==> config.mk <==
export PLATFORM = ihp-sg13g2
export DESIGN_NAME = spi_master_tx
export DESIGN_NICKNAME = d
export VERILOG_FILES = /design/src/rtl/spi_master_tx.sv
export SDC_FILE = /design/constraint.sdc
export NUM_CORES = 1
export LEC_CHECK = 0
export BUFFER_PORTS_ARGS = -buffer_cell sg13g2_buf_4
export CAP_MARGIN = 20
export CELL_PAD_IN_SITES_DETAIL_PLACEMENT = 1
export CELL_PAD_IN_SITES_GLOBAL_PLACEMENT = 1
export CORE_UTILIZATION = 40
export CTS_CLUSTER_DIAMETER = 60
export DETAILED_ROUTE_END_ITERATION = 7
export GPL_ROUTABILITY_DRIVEN = 0
export GPL_TIMING_DRIVEN = 1
export HOLD_SLACK_MARGIN = 0.12
export PLACE_DENSITY_LB_ADDON = 0.1
export SLEW_MARGIN = 20
export SYNTH_ARGS = -nofsm -noshare
export SYNTH_HDL_FRONTEND = slang
export SYNTH_SLANG_ARGS = --single-unit
==> constraint.sdc <==
create_clock -name clk -period 0.9 [get_ports clk]
set_input_delay 0.045 -clock clk [delete_from_list [all_inputs] [get_ports clk]]
set_output_delay 0.045 -clock clk [all_outputs]
set_load 0.05 [all_outputs]
==> src/rtl/spi_master_tx.sv <==
// SPI mode-0 master transmitter: DATA_W-bit frames, sclk = clk / (2*CLK_DIV), selectable bit order.
// Define SPI_MISO_RX_EN to add MISO capture (miso, dout, dout_valid).
module spi_master_tx #(
  parameter int DATA_W    = 8,
  parameter int CLK_DIV   = 2,
  parameter int LSB_FIRST = 1
) (
  input  logic              clk,
  input  logic              rst,
  input  logic              dv,
  input  logic [DATA_W-1:0] din,
`ifdef SPI_MISO_RX_EN
  input  logic              miso,
  output logic [DATA_W-1:0] dout,
  output logic              dout_valid,
`endif
  output logic              ready,
  output logic              done,
  output logic              sclk,
  output logic              mosi,
  output logic              ss
);

  localparam int DIV_W = (CLK_DIV > 1) ? $clog2(CLK_DIV) : 1;
  localparam int CNT_W = $clog2(DATA_W + 1);
  localparam logic [DIV_W-1:0] DIV_LAST = DIV_W'(CLK_DIV - 1);
  localparam logic [CNT_W-1:0] CNT_LAST = CNT_W'(DATA_W - 1);

  typedef enum logic [1:0] {IDLE, SHIFT, TRAIL} state_e;

  state_e              state_q;
  logic [DIV_W-1:0]    div_q, div_d;
  logic [CNT_W-1:0]    bit_cnt_q;
  logic [DATA_W-1:0]   shreg_q;
  logic                ready_q, done_q, sclk_q, mosi_q, ss_q;
  logic                div_wrap;

  function automatic logic first_bit(input logic [DATA_W-1:0] w);
    return (LSB_FIRST != 0) ? w[0] : w[DATA_W-1];
  endfunction

  // Consume the bit just driven so the next one sits where first_bit looks.
  function automatic logic [DATA_W-1:0] consume(input logic [DATA_W-1:0] w);
    return (LSB_FIRST != 0) ? (w >> 1) : (w << 1);
  endfunction

  assign div_wrap = (div_q == DIV_LAST);
  assign div_d    = div_wrap ? '0 : div_q + 1'b1;

`ifdef SPI_MISO_RX_EN
  logic [DATA_W-1:0] rx_q, dout_q;
  logic              dout_valid_q;

  function automatic logic [DATA_W-1:0] rx_insert(input logic [DATA_W-1:0] w, input logic b);
    return (LSB_FIRST != 0) ? {b, w[DATA_W-1:1]} : {w[DATA_W-2:0], b};
  endfunction

  always_ff @(posedge clk) begin
    if (rst) begin
      rx_q         <= '0;
      dout_q       <= '0;
      dout_valid_q <= 1'b0;
    end else begin
      dout_valid_q <= 1'b0;
      if (state_q == SHIFT && div_wrap && !sclk_q)
        rx_q <= rx_insert(rx_q, miso);
      if (state_q == TRAIL && div_wrap) begin
        dout_q       <= rx_q;
        dout_valid_q <= 1'b1;
      end
    end
  end

  assign dout       = dout_q;
  assign dout_valid = dout_valid_q;
`endif

  always_ff @(posedge clk) begin
    if (rst) begin
      state_q   <= IDLE;
      div_q     <= '0;
      bit_cnt_q <= '0;
      shreg_q   <= '0;
      ready_q   <= 1'b1;
      done_q    <= 1'b0;
      sclk_q    <= 1'b0;
      mosi_q    <= 1'b0;
      ss_q      <= 1'b1;
    end else begin
      done_q <= 1'b0;
      case (state_q)
        IDLE: begin
          if (dv) begin
            shreg_q   <= consume(din);
            mosi_q    <= first_bit(din);
            ss_q      <= 1'b0;
            ready_q   <= 1'b0;
            div_q     <= '0;
            bit_cnt_q <= '0;
            state_q   <= SHIFT;
          end
        end
        SHIFT: begin
          div_q <= div_d;
          if (div_wrap) begin
            sclk_q <= ~sclk_q;
            if (sclk_q) begin
              bit_cnt_q <= bit_cnt_q + 1'b1;
              // Last falling edge leaves mosi on the final bit through the hold time.
              if (bit_cnt_q == CNT_LAST) begin
                state_q <= TRAIL;
              end else begin
                mosi_q  <= first_bit(shreg_q);
                shreg_q <= consume(shreg_q);
              end
            end
          end
        end
        TRAIL: begin
          div_q <= div_d;
          if (div_wrap) begin
            ss_q      <= 1'b1;
            ready_q   <= 1'b1;
            done_q    <= 1'b1;
            mosi_q    <= 1'b0;
            bit_cnt_q <= '0;
            state_q   <= IDLE;
          end
        end
        default: state_q <= IDLE;
      endcase
    end
  end

  assign ready = ready_q;
  assign done  = done_q;
  assign sclk  = sclk_q;
  assign mosi  = mosi_q;
  assign ss    = ss_q;

endmodule

# Yosys cells after proc, flatten, opt, wreduce, memory -nomap -nowiden
# Index checks and enable logic that the tools add are counted.
# totals
ff_bits,19
latch_bits,0
ram_bits,0
mem_bits_ro,0
output_inout_bits,5
wordCells,63
n_memories,0
# classes
n_addsub,2
n_mul,0
n_div,0
n_lt_le_gt_ge,0
eq_ne,9
shift,0
mux,28
bitwise_logic,2
reduce_logical,14
# op_table
operator,count
two-way mux 8 bit,4
two-way mux 4 bit,4
one-hot mux 8 bit (2 select lines),1
AND reduction 5 bit,3
"inequality test 2 bit, second input constant",6
one-hot mux 4 bit (3 select lines),1
two-way mux 2 bit,5
two-way mux 1 bit,9
one-hot mux 2 bit (3 select lines),1
AND reduction 6 bit,1
nonzero test 2 bit,3
"adder 4 x 1 -> 4 bit, second input constant",1
"equality test 4 x 3 -> 1 bit, second input constant",1
one-hot mux 1 bit (2 select lines),2
AND reduction 2 bit,2
OR reduction 2 bit,2
one-hot mux 1 bit (3 select lines),1
AND reduction 3 bit,1
nonzero test 3 bit,1
"equality test 2 x 1 -> 1 bit, second input constant",1
"equality test 2 bit, second input constant",1
logical NOT 2 bit,1
NOT 1 bit,2
"adder 1 bit, second input constant",1

# Depth between registers and ports, before layout
# Gate-level depths: netlist of run 1.
# depth
ltp_word,5
ltp_mapped,5
ltp_nobuf,4

# Worst setup path before layout of run 1
# OpenSTA, ideal clock, no wires.
# synth_timing
path_type,register -> register
startpoint,"register sclk_q, in the netlist sclk"
endpoint,register shreg_q[1]
arrival_ns,1.038
required_ns,0.772
setup_slack_ns,-0.266
stages_incl_launch_ff,6
path_buffers,1
period_less_slack_ns,1.166
path_cell_list,dfrbpq_1 -> nand3_1 -> a221oi_1 -> buf_2 -> nor2b_2 -> nor3_2
# synth_via
elab_chain_len,2
# synth_rtl
element,line,text
start: declaration,35,"logic ready_q, done_q, sclk_q, mosi_q, ss_q;"
start signal: assignment,106,sclk_q <= ~sclk_q;
inequality test 2 bit (no source line),-,
AND reduction 5 bit (no source line),-,
end signal: assignment,94,shreg_q <= consume(din);
end signal: assignment,114,shreg_q <= consume(shreg_q);
end: declaration,34,logic [DATA_W-1:0] shreg_q;
# Every way passes these cells.
# A chain may end at the register's enable or synchronous reset.

# Worst setup path in the final report of run 1
# layout_timing
startpoint,register state_q[0]
endpoint,register bit_cnt_q[3]
# layout_via
elab_chain_len,3
elab_cells_between_ends,10
cone_classes,6 x eq/ne; 1 x mux; 3 x reduce/logical
# layout_rtl
element,line,text
start: declaration,31,state_e state_q;
start signal: assignment,80,state_q <= IDLE;
start signal: assignment,100,state_q <= SHIFT;
start signal: assignment,111,state_q <= TRAIL;
equality test 2 bit (tied with other cells),91,case (state_q)
inequality test 2 bit (no source line) or nonzero test 3 bit (tied branches),-,
AND reduction 5 bit (no source line),-,
end signal: assignment,108,bit_cnt_q <= bit_cnt_q + 1'b1;
end: declaration,33,logic [CNT_W-1:0] bit_cnt_q;
# Several ways; a longest one is shown, not always the timed one.

==> impl_metrics.env, run 1 <==
export IMPL_max_slew_margin_pct=93.08
export IMPL_critPathKind="reg2reg"
export IMPL_tightestPinTransition_ps=173.6
export IMPL_clkLatencyLatePin_ps=200
export IMPL_route_detailed_drc=0
export IMPL_htree_levels=2
export IMPL_crit_slowest_cell="dfrbpq_2"
export IMPL_worst_ir_drop_vdd_uv=7546
export IMPL_clock_sinks=18
export IMPL_rows=17
export IMPL_placed_area_um2=2435
export IMPL_tritoncts="built"
export IMPL_synth_area_um2=1898
export IMPL_postRouteAntennaNets=0
export IMPL_ys_ff_latch=18
export IMPL_start_kind="flip-flop"
export IMPL_fill_cells=306
export IMPL_hold_path_class="in2reg"
export IMPL_viasPerCell=5.552
export IMPL_grt_pass1_wl_mm=7.221
export IMPL_syn_inst=115
export IMPL_final_area_um2=2747
export IMPL_grt_max_degree=9
export IMPL_gr_total_overflow=0
export IMPL_drv_cap=0
export IMPL_ios=16
export IMPL_hold_violations=0
export IMPL_dp_slack_ps=-114.0
export IMPL_rsz0062_at_grt="true"
export IMPL_synth_top_area_share_pct=46.46
export IMPL_avgSynthCellArea_um2=16.50
export IMPL_die_x_um=103.9
export IMPL_cts_inserted_buffers=5
export IMPL_multi_input_area_um2=987.0
export IMPL_min_period_over_period_pct=116.4
export IMPL_fmax_ghz=0.9550
export IMPL_fin_skew_ps=6.241
export IMPL_fin_nets=205
export IMPL_area_growth_pct=44.74
export IMPL_grt_antenna_before_repair=0
export IMPL_first_pass_iters=4
export IMPL_drive_gt1_share_pct=33.51
export IMPL_layout_commonest_cell="buf_1"
export IMPL_ys_seq_area_share_pct=46.46
export IMPL_die_y_um=103.9
export IMPL_critPathMaxFanout=7
export IMPL_synth_flop_cell="dfrbpq_1"
export IMPL_synth_area_leader_cell="dfrbpq_1"
export IMPL_endpoint_kind="flip-flop"
export IMPL_worst_slack_ps=-147.2
export IMPL_vias=1077
export IMPL_dieArea_um2=10790
export IMPL_powerDensity_nw_per_um2=700.3
export IMPL_clockRootBuffer="buf_2"
export IMPL_n_tap_cell=0
export IMPL_grt_pass1_vias=1107
export IMPL_setup_violations=15
export IMPL_cp_slowest_stage_delay_ps=240
export IMPL_grt_use_total_pct=6.391
export IMPL_port_buffer_count=15
export IMPL_min_period_ps=1047
export IMPL_drv_fanout=0
export IMPL_core_region_area_um2=4380
export IMPL_clk_pin_slew_ps=60
export IMPL_synth_area_leaders="dfrbpq_1, a21oi_1, nor3_2"
export IMPL_seqCellArea_um2=887.2
export IMPL_worstPathArrival_ps=1140
export IMPL_num_antenna_cells=0
export IMPL_initial_core_util_pct=43.33
export IMPL_dp_hpwl_mm=3.225
export IMPL_cp_top_family="compound AO/OA/AOI/OAI gates"
export IMPL_critical_path_buf_inv_count=3
export IMPL_wl_per_cell_um=24.37
export IMPL_crit_top_cell="buf_1"
export IMPL_ys_types=26
export IMPL_required_ps=990
export IMPL_status="complete, but fails checks"
export IMPL_drtIter0Drc=67
export IMPL_mostFrequentLayoutCells="buf_1, tiehi, buf_2"
export IMPL_drv_slew=0
export IMPL_tns_ps=-1745
export IMPL_clockBufferDepth=2
export IMPL_crit_chain="nand3_1, buf_1, buf_2, a21o_1, buf_1, a22oi_1, o21ai_1"
export IMPL_violations="negative setup slack"
export IMPL_drt_total_wl_mm=4.727
export IMPL_yosysWarnings=1
export IMPL_p_leak_nw=96.24
final cells by class:
class,instances,share of cell area (%)
clock buffer,5,1.651
clock inverter,2,0.3963
inverter,4,0.8587
multi-input combinational,85,35.93
sequential,18,32.30
tie,18,4.756
timing repair buffer,62,24.11
state kept, by name, indices dropped and copies added, names as in the netlist:
signal     flops
ss             1
div_q          1
sclk           1
shreg_q        7
state_q        2
mosi           1
done           1
bit_cnt_q      4
worst paths after layout:
path,start,to,slack (ps),cells after the start
setup / recovery,state_q[0],bit_cnt_q[3],-150,7
hold / removal,rst,shreg_q[2],130,3
setup reg to reg,state_q[0],bit_cnt_q[3],-150,7
hold reg to reg,shreg_q[1],shreg_q[1],330,2
cells by family (layout without fill, tap and decap cells):
| kind of cell | count (synthesis) | after routing | share of synthesized area [%] |
|---|---|---|---|
| flip-flops | 18 | 18 | 46.46 |
| AO/OA/AOI/OAI | 22 | 22 | 11.66 |
| AND/OR/NAND/NOR | 54 | 54 | 28.59 |
| buffers and inverters | 11 | 73 | 4.111 |
| other | 1 | 18 | 0.3824 |
| XOR/XNOR | 1 | 1 | 0.7648 |
| multiplexers | 8 | 8 | 8.031 |
metal layers:
layer   vias to the layer above  GRT usage (%)  routed length, µm
Metal1                      556              -                  -
Metal2                      492          17.11               2686
Metal3                       29          8.920               1768
Metal4                        0         0.7243                272
Metal5                        -              0                  0
metrics by stage:
step	cells	total power, mW	utilization, %	hold slack [ps]
after floorplan	132	1.426	-	150.8
after global placement	170	1.547	55.59	219.9
after detailed placement	170	1.557	55.59	216.6
after CTS	189	1.884	60.07	123.8
after global routing	194	2.015	62.72	110.0
final	194	1.924	62.72	126.6
tightest hold or removal path, stage by stage:
cell and delay (ps):
buf_4 80, buf_1 120, nor3_2 60
where the power goes:
group	internal (mW)	switching, mW
clock network	0.117	0.195
logic	0.226	0.209
registers	1.15	0.0300
cell usage after synthesis (3+ instances only):
library cell and count:
nand2b_1 5, nand3_1 4, and3_1 3, dfrbpq_1 18
mux2_1 4, o21ai_1 5, nor2b_1 7, mux2_2 4
nor2_1 9, nand2_1 3, nor3_2 6, nor3_1 7
nor2b_2 4, inv_1 4, buf_2 3, a21oi_1 11
buf_1 4
repair_timing:
action / 4_1_cts / 5_1_grt
pin swaps: 4 / 10
setup buffers: 8 / 4
hold endpoints to repair: 7 / 6
hold buffers: 4 / 3
setup endpoints to repair: 15 / 17
resized for setup: 7 / 17
Note: power is estimated with default switching activity, not from simulation.
==> inputs of run 2 (changes only) <==
- PLACE_DENSITY: unset -> 0.83
- PLACE_DENSITY_LB_ADDON: 0.1 -> unset
==> impl_metrics.env, run 2 (synthesis results as in run 1) <==
export IMPL_num_antenna_cells=0
export IMPL_instances_no_fill=189
export IMPL_core_region_area_um2=4380
export IMPL_vias=1108
export IMPL_endpoint_kind="flip-flop"
export IMPL_drtIter0Drc=83
export IMPL_r2r_start="state_q[0]"
export IMPL_port_buffer_count=15
export IMPL_worstRegToRegCells=7
export IMPL_rows=17
export IMPL_ios=16
export IMPL_hold_violations=0
export IMPL_cts_inserted_buffers=5
export IMPL_clockPowerShare_pct=16.7
export IMPL_setup_violations=15
export IMPL_worst_slack_ps=-256.1
export IMPL_whs_path_depth=4
export IMPL_clockRootBuffer="buf_2"
export IMPL_start_kind="flip-flop"
export IMPL_fmax_ghz=0.8650
export IMPL_p_leak_nw=98.73
export IMPL_min_period_over_period_pct=128.5
export IMPL_mostFrequentLayoutCells="buf_1, tiehi, buf_2"
export IMPL_r2r_setup_slack_ps=-260
export IMPL_route_detailed_drc=0
export IMPL_placed_cells=169
export IMPL_dr_wl_metal4_um=246
export IMPL_max_slew_margin_pct=91.41
export IMPL_tritoncts="built"
export IMPL_grt_use_total_pct=6.342
export IMPL_seqPwrFrac_pct=61.1
export IMPL_critPathKind="reg2reg"
export IMPL_clkLatencyLatePin_ps=200
export IMPL_area_growth_pct=43.79
export IMPL_worst_hold_slack_ps=147.1
export IMPL_multi_input_area_um2=1027
export IMPL_powerDensity_nw_per_um2=707.7
export IMPL_metal3_length_mm=1.712
export IMPL_grt_antenna_before_repair=0
export IMPL_htree_levels=2
export IMPL_dieArea_um2=10790
export IMPL_drv_cap=0
export IMPL_wl_metal2_mm=3.219
export IMPL_fin_nets=199
export IMPL_layout_commonest_cell="buf_1"
export IMPL_dp_slack_ps=-120.0
export IMPL_grt_pass1_vias=1135
export IMPL_hold_path_class="in2reg"
export IMPL_p_comb_share_pct=22.2
export IMPL_seqCellArea_um2=887.2
export IMPL_drv_fanout=0
export IMPL_clk_pin_slew_ps=70
export IMPL_n_tap_cell=0
export IMPL_largest_reg_flops=7
export IMPL_grt_pass1_wl_mm=7.387
export IMPL_first_pass_iters=4
export IMPL_initial_core_util_pct=43.33
export IMPL_die_x_um=103.9
export IMPL_fill_cells=299
export IMPL_min_from="din[4]"
export IMPL_clockBufferDepth=2
export IMPL_regToRegEndpoint="state_q[0]"
export IMPL_reg_top3="shreg_q x7, bit_cnt_q x4, state_q x2"
export IMPL_required_ps=970
export IMPL_worst_ir_drop_vdd_uv=7196
export IMPL_intPower_mw=1.489
export IMPL_clock_sinks=18
export IMPL_drt_total_wl_mm=5.178
export IMPL_drv_slew=0
export IMPL_largest_register="shreg_q"
export IMPL_worstPathArrival_ps=1220
export IMPL_violations="negative setup slack"
export IMPL_min_period_ps=1156
export IMPL_sw_frac_of_total_pct=22.89
export IMPL_fin_skew_ps=13.55
export IMPL_rsz0062_at_grt="true"
export IMPL_switching_power_uw=442.1
export IMPL_dp_hpwl_mm=3.305
export IMPL_viasPerCell=5.862
export IMPL_drive_gt1_share_pct=37.04
export IMPL_tightestPinTransition_ps=215.5
export IMPL_postRouteAntennaNets=0
export IMPL_gr_total_overflow=0
export IMPL_wl_per_cell_um=27.40
export IMPL_die_y_um=103.9
export IMPL_critPathMaxFanout=5
export IMPL_grt_max_degree=9
export IMPL_worstHoldEndpoint="shreg_q[3]"
export IMPL_status="complete, but fails checks"
run 2: stage by stage:
stage          area (µm²)  power (mW)  util (%)  TNS, ps
2_1_floorplan        2045       1.426         -   -819.1
3_3_place_gp         2419       1.527     55.22   -256.8
3_5_place_dp         2419       1.545     55.22    -1122
4_1_cts              2635       1.894     60.15   -862.0
5_1_grt              2729       2.021     62.30    -3228
6_report             2729       1.931     62.30    -2365
run 2: what timing repair did:
action,4_1_cts,5_1_grt
setup buffers,7,4
hold buffers,3,1
gates resized for setup,14,16
pin swaps,10,13
hold endpoints to repair,6,1
cloned,0,0
setup endpoints to repair,15,17
run 2: final cells by class:
class | instances | area share (%)
Multi-Input combinational cell | 85 | 37.63
Sequential cell | 18 | 32.51
Timing Repair Buffer | 56 | 21.87
Tie cell | 18 | 4.787
Clock buffer | 6 | 1.928
Inverter | 4 | 0.8644
Clock inverter | 2 | 0.3989
run 2: power by group through the flow:
stage | logic [mW] | clock network [mW] | registers (mW)
2_1_floorplan | 0.221 | 0 | 1.21
3_3_place_gp | 0.337 | 0 | 1.19
3_5_place_dp | 0.351 | 0 | 1.19
4_1_cts | 0.385 | 0.333 | 1.18
5_1_grt | 0.458 | 0.381 | 1.18
6_report | 0.429 | 0.322 | 1.18
run 2: routing by layer:
| metal | track usage, % | up-vias | share of wire, % |
|---|---|---|---|
| Metal5 | 0 | - | 0 |
| Metal4 | 0.1358 | 0 | 4.8 |
| Metal3 | 7.742 | 43 | 33 |
| Metal2 | 19.06 | 522 | 62 |
| Metal1 | - | 543 | - |
run 2: critical path, cell delays in order (launching register included):
cell and delay, ps:
dfrbpq_2 220, buf_1 90, buf_1 80, a21o_1 110
a221oi_1 200, buf_1 140, o21ai_1 80, a21oi_1 110
run 2: worst max-delay path by stage:
stage                     startpoint          to  slack, ps  cells after the start
after global routing      state_q[0]  state_q[0]       -280                      7
after floorplan                 sclk  shreg_q[1]       -140                      5
after detailed placement  state_q[0]  shreg_q[5]       -120                      5
final                     state_q[0]  state_q[0]       -260                      7
after CTS                 state_q[0]  shreg_q[2]       -100                      6
after global placement    state_q[1]  shreg_q[5]        -30                      5
==> inputs of run 3 (changes only) <==
- PLACE_DENSITY: 0.83 -> 0.8
- clock period: 0.9 -> 1.3 ns (I/O delays scaled with it)
==> impl_metrics.env, run 3 (synthesis results as in run 1) <==
export IMPL_grt_antenna_before_repair=0
export IMPL_largest_register="shreg_q"
export IMPL_die_y_um=103.9
export IMPL_required_ps=1380
export IMPL_vias=891
export IMPL_endpoint_kind="flip-flop"
export IMPL_rows=17
export IMPL_status="completed"
export IMPL_setup_violations=0
export IMPL_hold_violations=0
export IMPL_drv_cap=0
export IMPL_clockBufferDepth=2
export IMPL_r2r_start="state_q[0]"
export IMPL_reg_top3="shreg_q x7, bit_cnt_q x4, state_q x2"
export IMPL_drive_gt1_share_pct=22.64
export IMPL_final_area_um2=2357
export IMPL_drv_slew=0
export IMPL_rsz0062_at_grt="false"
export IMPL_fin_nets=170
export IMPL_drtIter0Drc=78
export IMPL_min_period_over_period_pct=87.84
export IMPL_worstPathArrival_ps=1220
export IMPL_max_slew_margin_pct=90.89
export IMPL_clockRootBuffer="buf_2"
export IMPL_critPathMaxFanout=8
export IMPL_tritoncts="built"
export IMPL_tightestPinTransition_ps=228.5
export IMPL_htree_levels=2
export IMPL_postRouteAntennaNets=0
export IMPL_ios=16
export IMPL_dp_hpwl_mm=2.818
export IMPL_crit_path_end="shreg_q[3]"
export IMPL_n_tap_cell=0
export IMPL_critPathKind="reg2reg"
export IMPL_critPathLaunch="state_q[0]"
export IMPL_cp_slowest_stage_delay_ps=220
export IMPL_powerDensity_nw_per_um2=533.7
export IMPL_worst_ir_drop_vdd_uv=3236
export IMPL_cts_inserted_buffers=5
export IMPL_worst_slack_ps=158.1
export IMPL_grt_pass1_vias=898
export IMPL_core_region_area_um2=4380
export IMPL_placed_area_um2=2241
export IMPL_clkLatencyLatePin_ps=200
export IMPL_largest_reg_flops=7
export IMPL_num_antenna_cells=0
export IMPL_first_pass_iters=4
export IMPL_crit_chain="buf_1, nor2b_1, a221oi_1, buf_2, nor2b_2, nor3_2"
export IMPL_power_mw=1.258
export IMPL_grt_use_total_pct=5.217
export IMPL_drv_fanout=0
export IMPL_cp_top_family="buffers and inverters"
export IMPL_route_detailed_drc=0
export IMPL_worstRegToRegCells=6
export IMPL_wl_per_cell_um=22.82
export IMPL_dieArea_um2=10790
export IMPL_grt_pass1_wl_mm=6.019
export IMPL_worst_hold_slack_ps=162.0
export IMPL_min_period_ps=1142
export IMPL_r2r_setup_slack_ps=160
export IMPL_crit_slowest_cell="dfrbpq_1"
export IMPL_grt_max_degree=9
export IMPL_gr_total_overflow=0
export IMPL_cp_depth=6
export IMPL_tns_ps=0
export IMPL_port_buffer_count=15
export IMPL_drt_total_wl_mm=3.628
export IMPL_clk_pin_slew_ps=60
export IMPL_area_growth_pct=24.19
export IMPL_critical_path_buf_inv_count=2
export IMPL_fin_skew_ps=10.84
export IMPL_p_leak_nw=122.9
export IMPL_viasPerCell=5.604
export IMPL_die_x_um=103.9
export IMPL_start_kind="flip-flop"
export IMPL_clock_sinks=18
export IMPL_initial_core_util_pct=43.33
export IMPL_fmax_ghz=0.8758
export IMPL_mostFrequentLayoutCells="dfrbpq_1, tiehi, buf_4"
export IMPL_dp_slack_ps=99.71
export IMPL_hold_path_class="in2reg"
export IMPL_regToRegEndpoint="shreg_q[3]"
run 3: cell types whose count changed in the layout (fill, tap and decap cells not counted), moves of 2 or more:
cell / change
a21oi_1: +5
a21oi_2: -5
buf_1: -17
buf_2: -10
dfrbpq_1: +3
dfrbpq_2: -3
nand2b_1: +2
nand2b_2: -2
nor2_1: +2
nor2_2: -2
nor2b_1: +3
nor2b_2: -3
nor3_1: +4
nor3_2: -4
run 3: metrics by stage:
step / cells / util, %
2_1_floorplan: 132 / -
3_3_place_gp: 148 / 51.16
3_5_place_dp: 148 / 51.16
4_1_cts: 158 / 53.56
5_1_grt: 159 / 53.81
6_report: 159 / 53.81
run 3: layout make-up:
class	instances	area, µm²
clock buffer	5	45.36
inverter	4	21.77
timing repair buffer	27	335.7
multi-input combinational	85	930.8
fill	306	2023
sequential	18	881.8
tie	18	130.6
clock inverter	2	10.89
run 3: worst min path at each step:
stage | from | to | slack [ps] | cells after the start
6_report | din[2] | shreg_q[1] | 160 | 4
5_1_grt | din[2] | shreg_q[1] | 130 | 4
4_1_cts | din[3] | shreg_q[2] | 160 | 4
3_5_place_dp | rst | bit_cnt_q[0] | 220 | 2
2_1_floorplan | dv | state_q[0] | 170 | 2
3_3_place_gp | rst | bit_cnt_q[0] | 220 | 2
run 3: layer usage:
| metal | vias to the layer above | GRT usage (%) | share of wire (%) | routed length (µm) |
|---|---|---|---|---|
| Metal5 | - | 0 | 0 | 0 |
| Metal4 | 0 | 0 | 1.5 | 53 |
| Metal3 | 13 | 6.967 | 37 | 1330 |
| Metal2 | 394 | 14.98 | 62 | 2245 |
| Metal1 | 484 | - | - | - |
run 3: where the power goes:
part           switching [mW]  internal [mW]
Combinational           0.114          0.113
Sequential             0.0213          0.792
Clock                   0.136         0.0814
Total                   0.271          0.986
run 3: repair_timing:
action                                  CTS  global route
resized for setup                         0             1
endpoints found under the hold margin     5             0
endpoints found under the setup margin    0             5
setup buffers                             0             1
hold buffers                              3             0
run 3: tightest hold or removal path, delay by kind of cell:
family,cells,cell delay [ps]
simple gates,2,80
mux,1,130
buf+inv,1,60
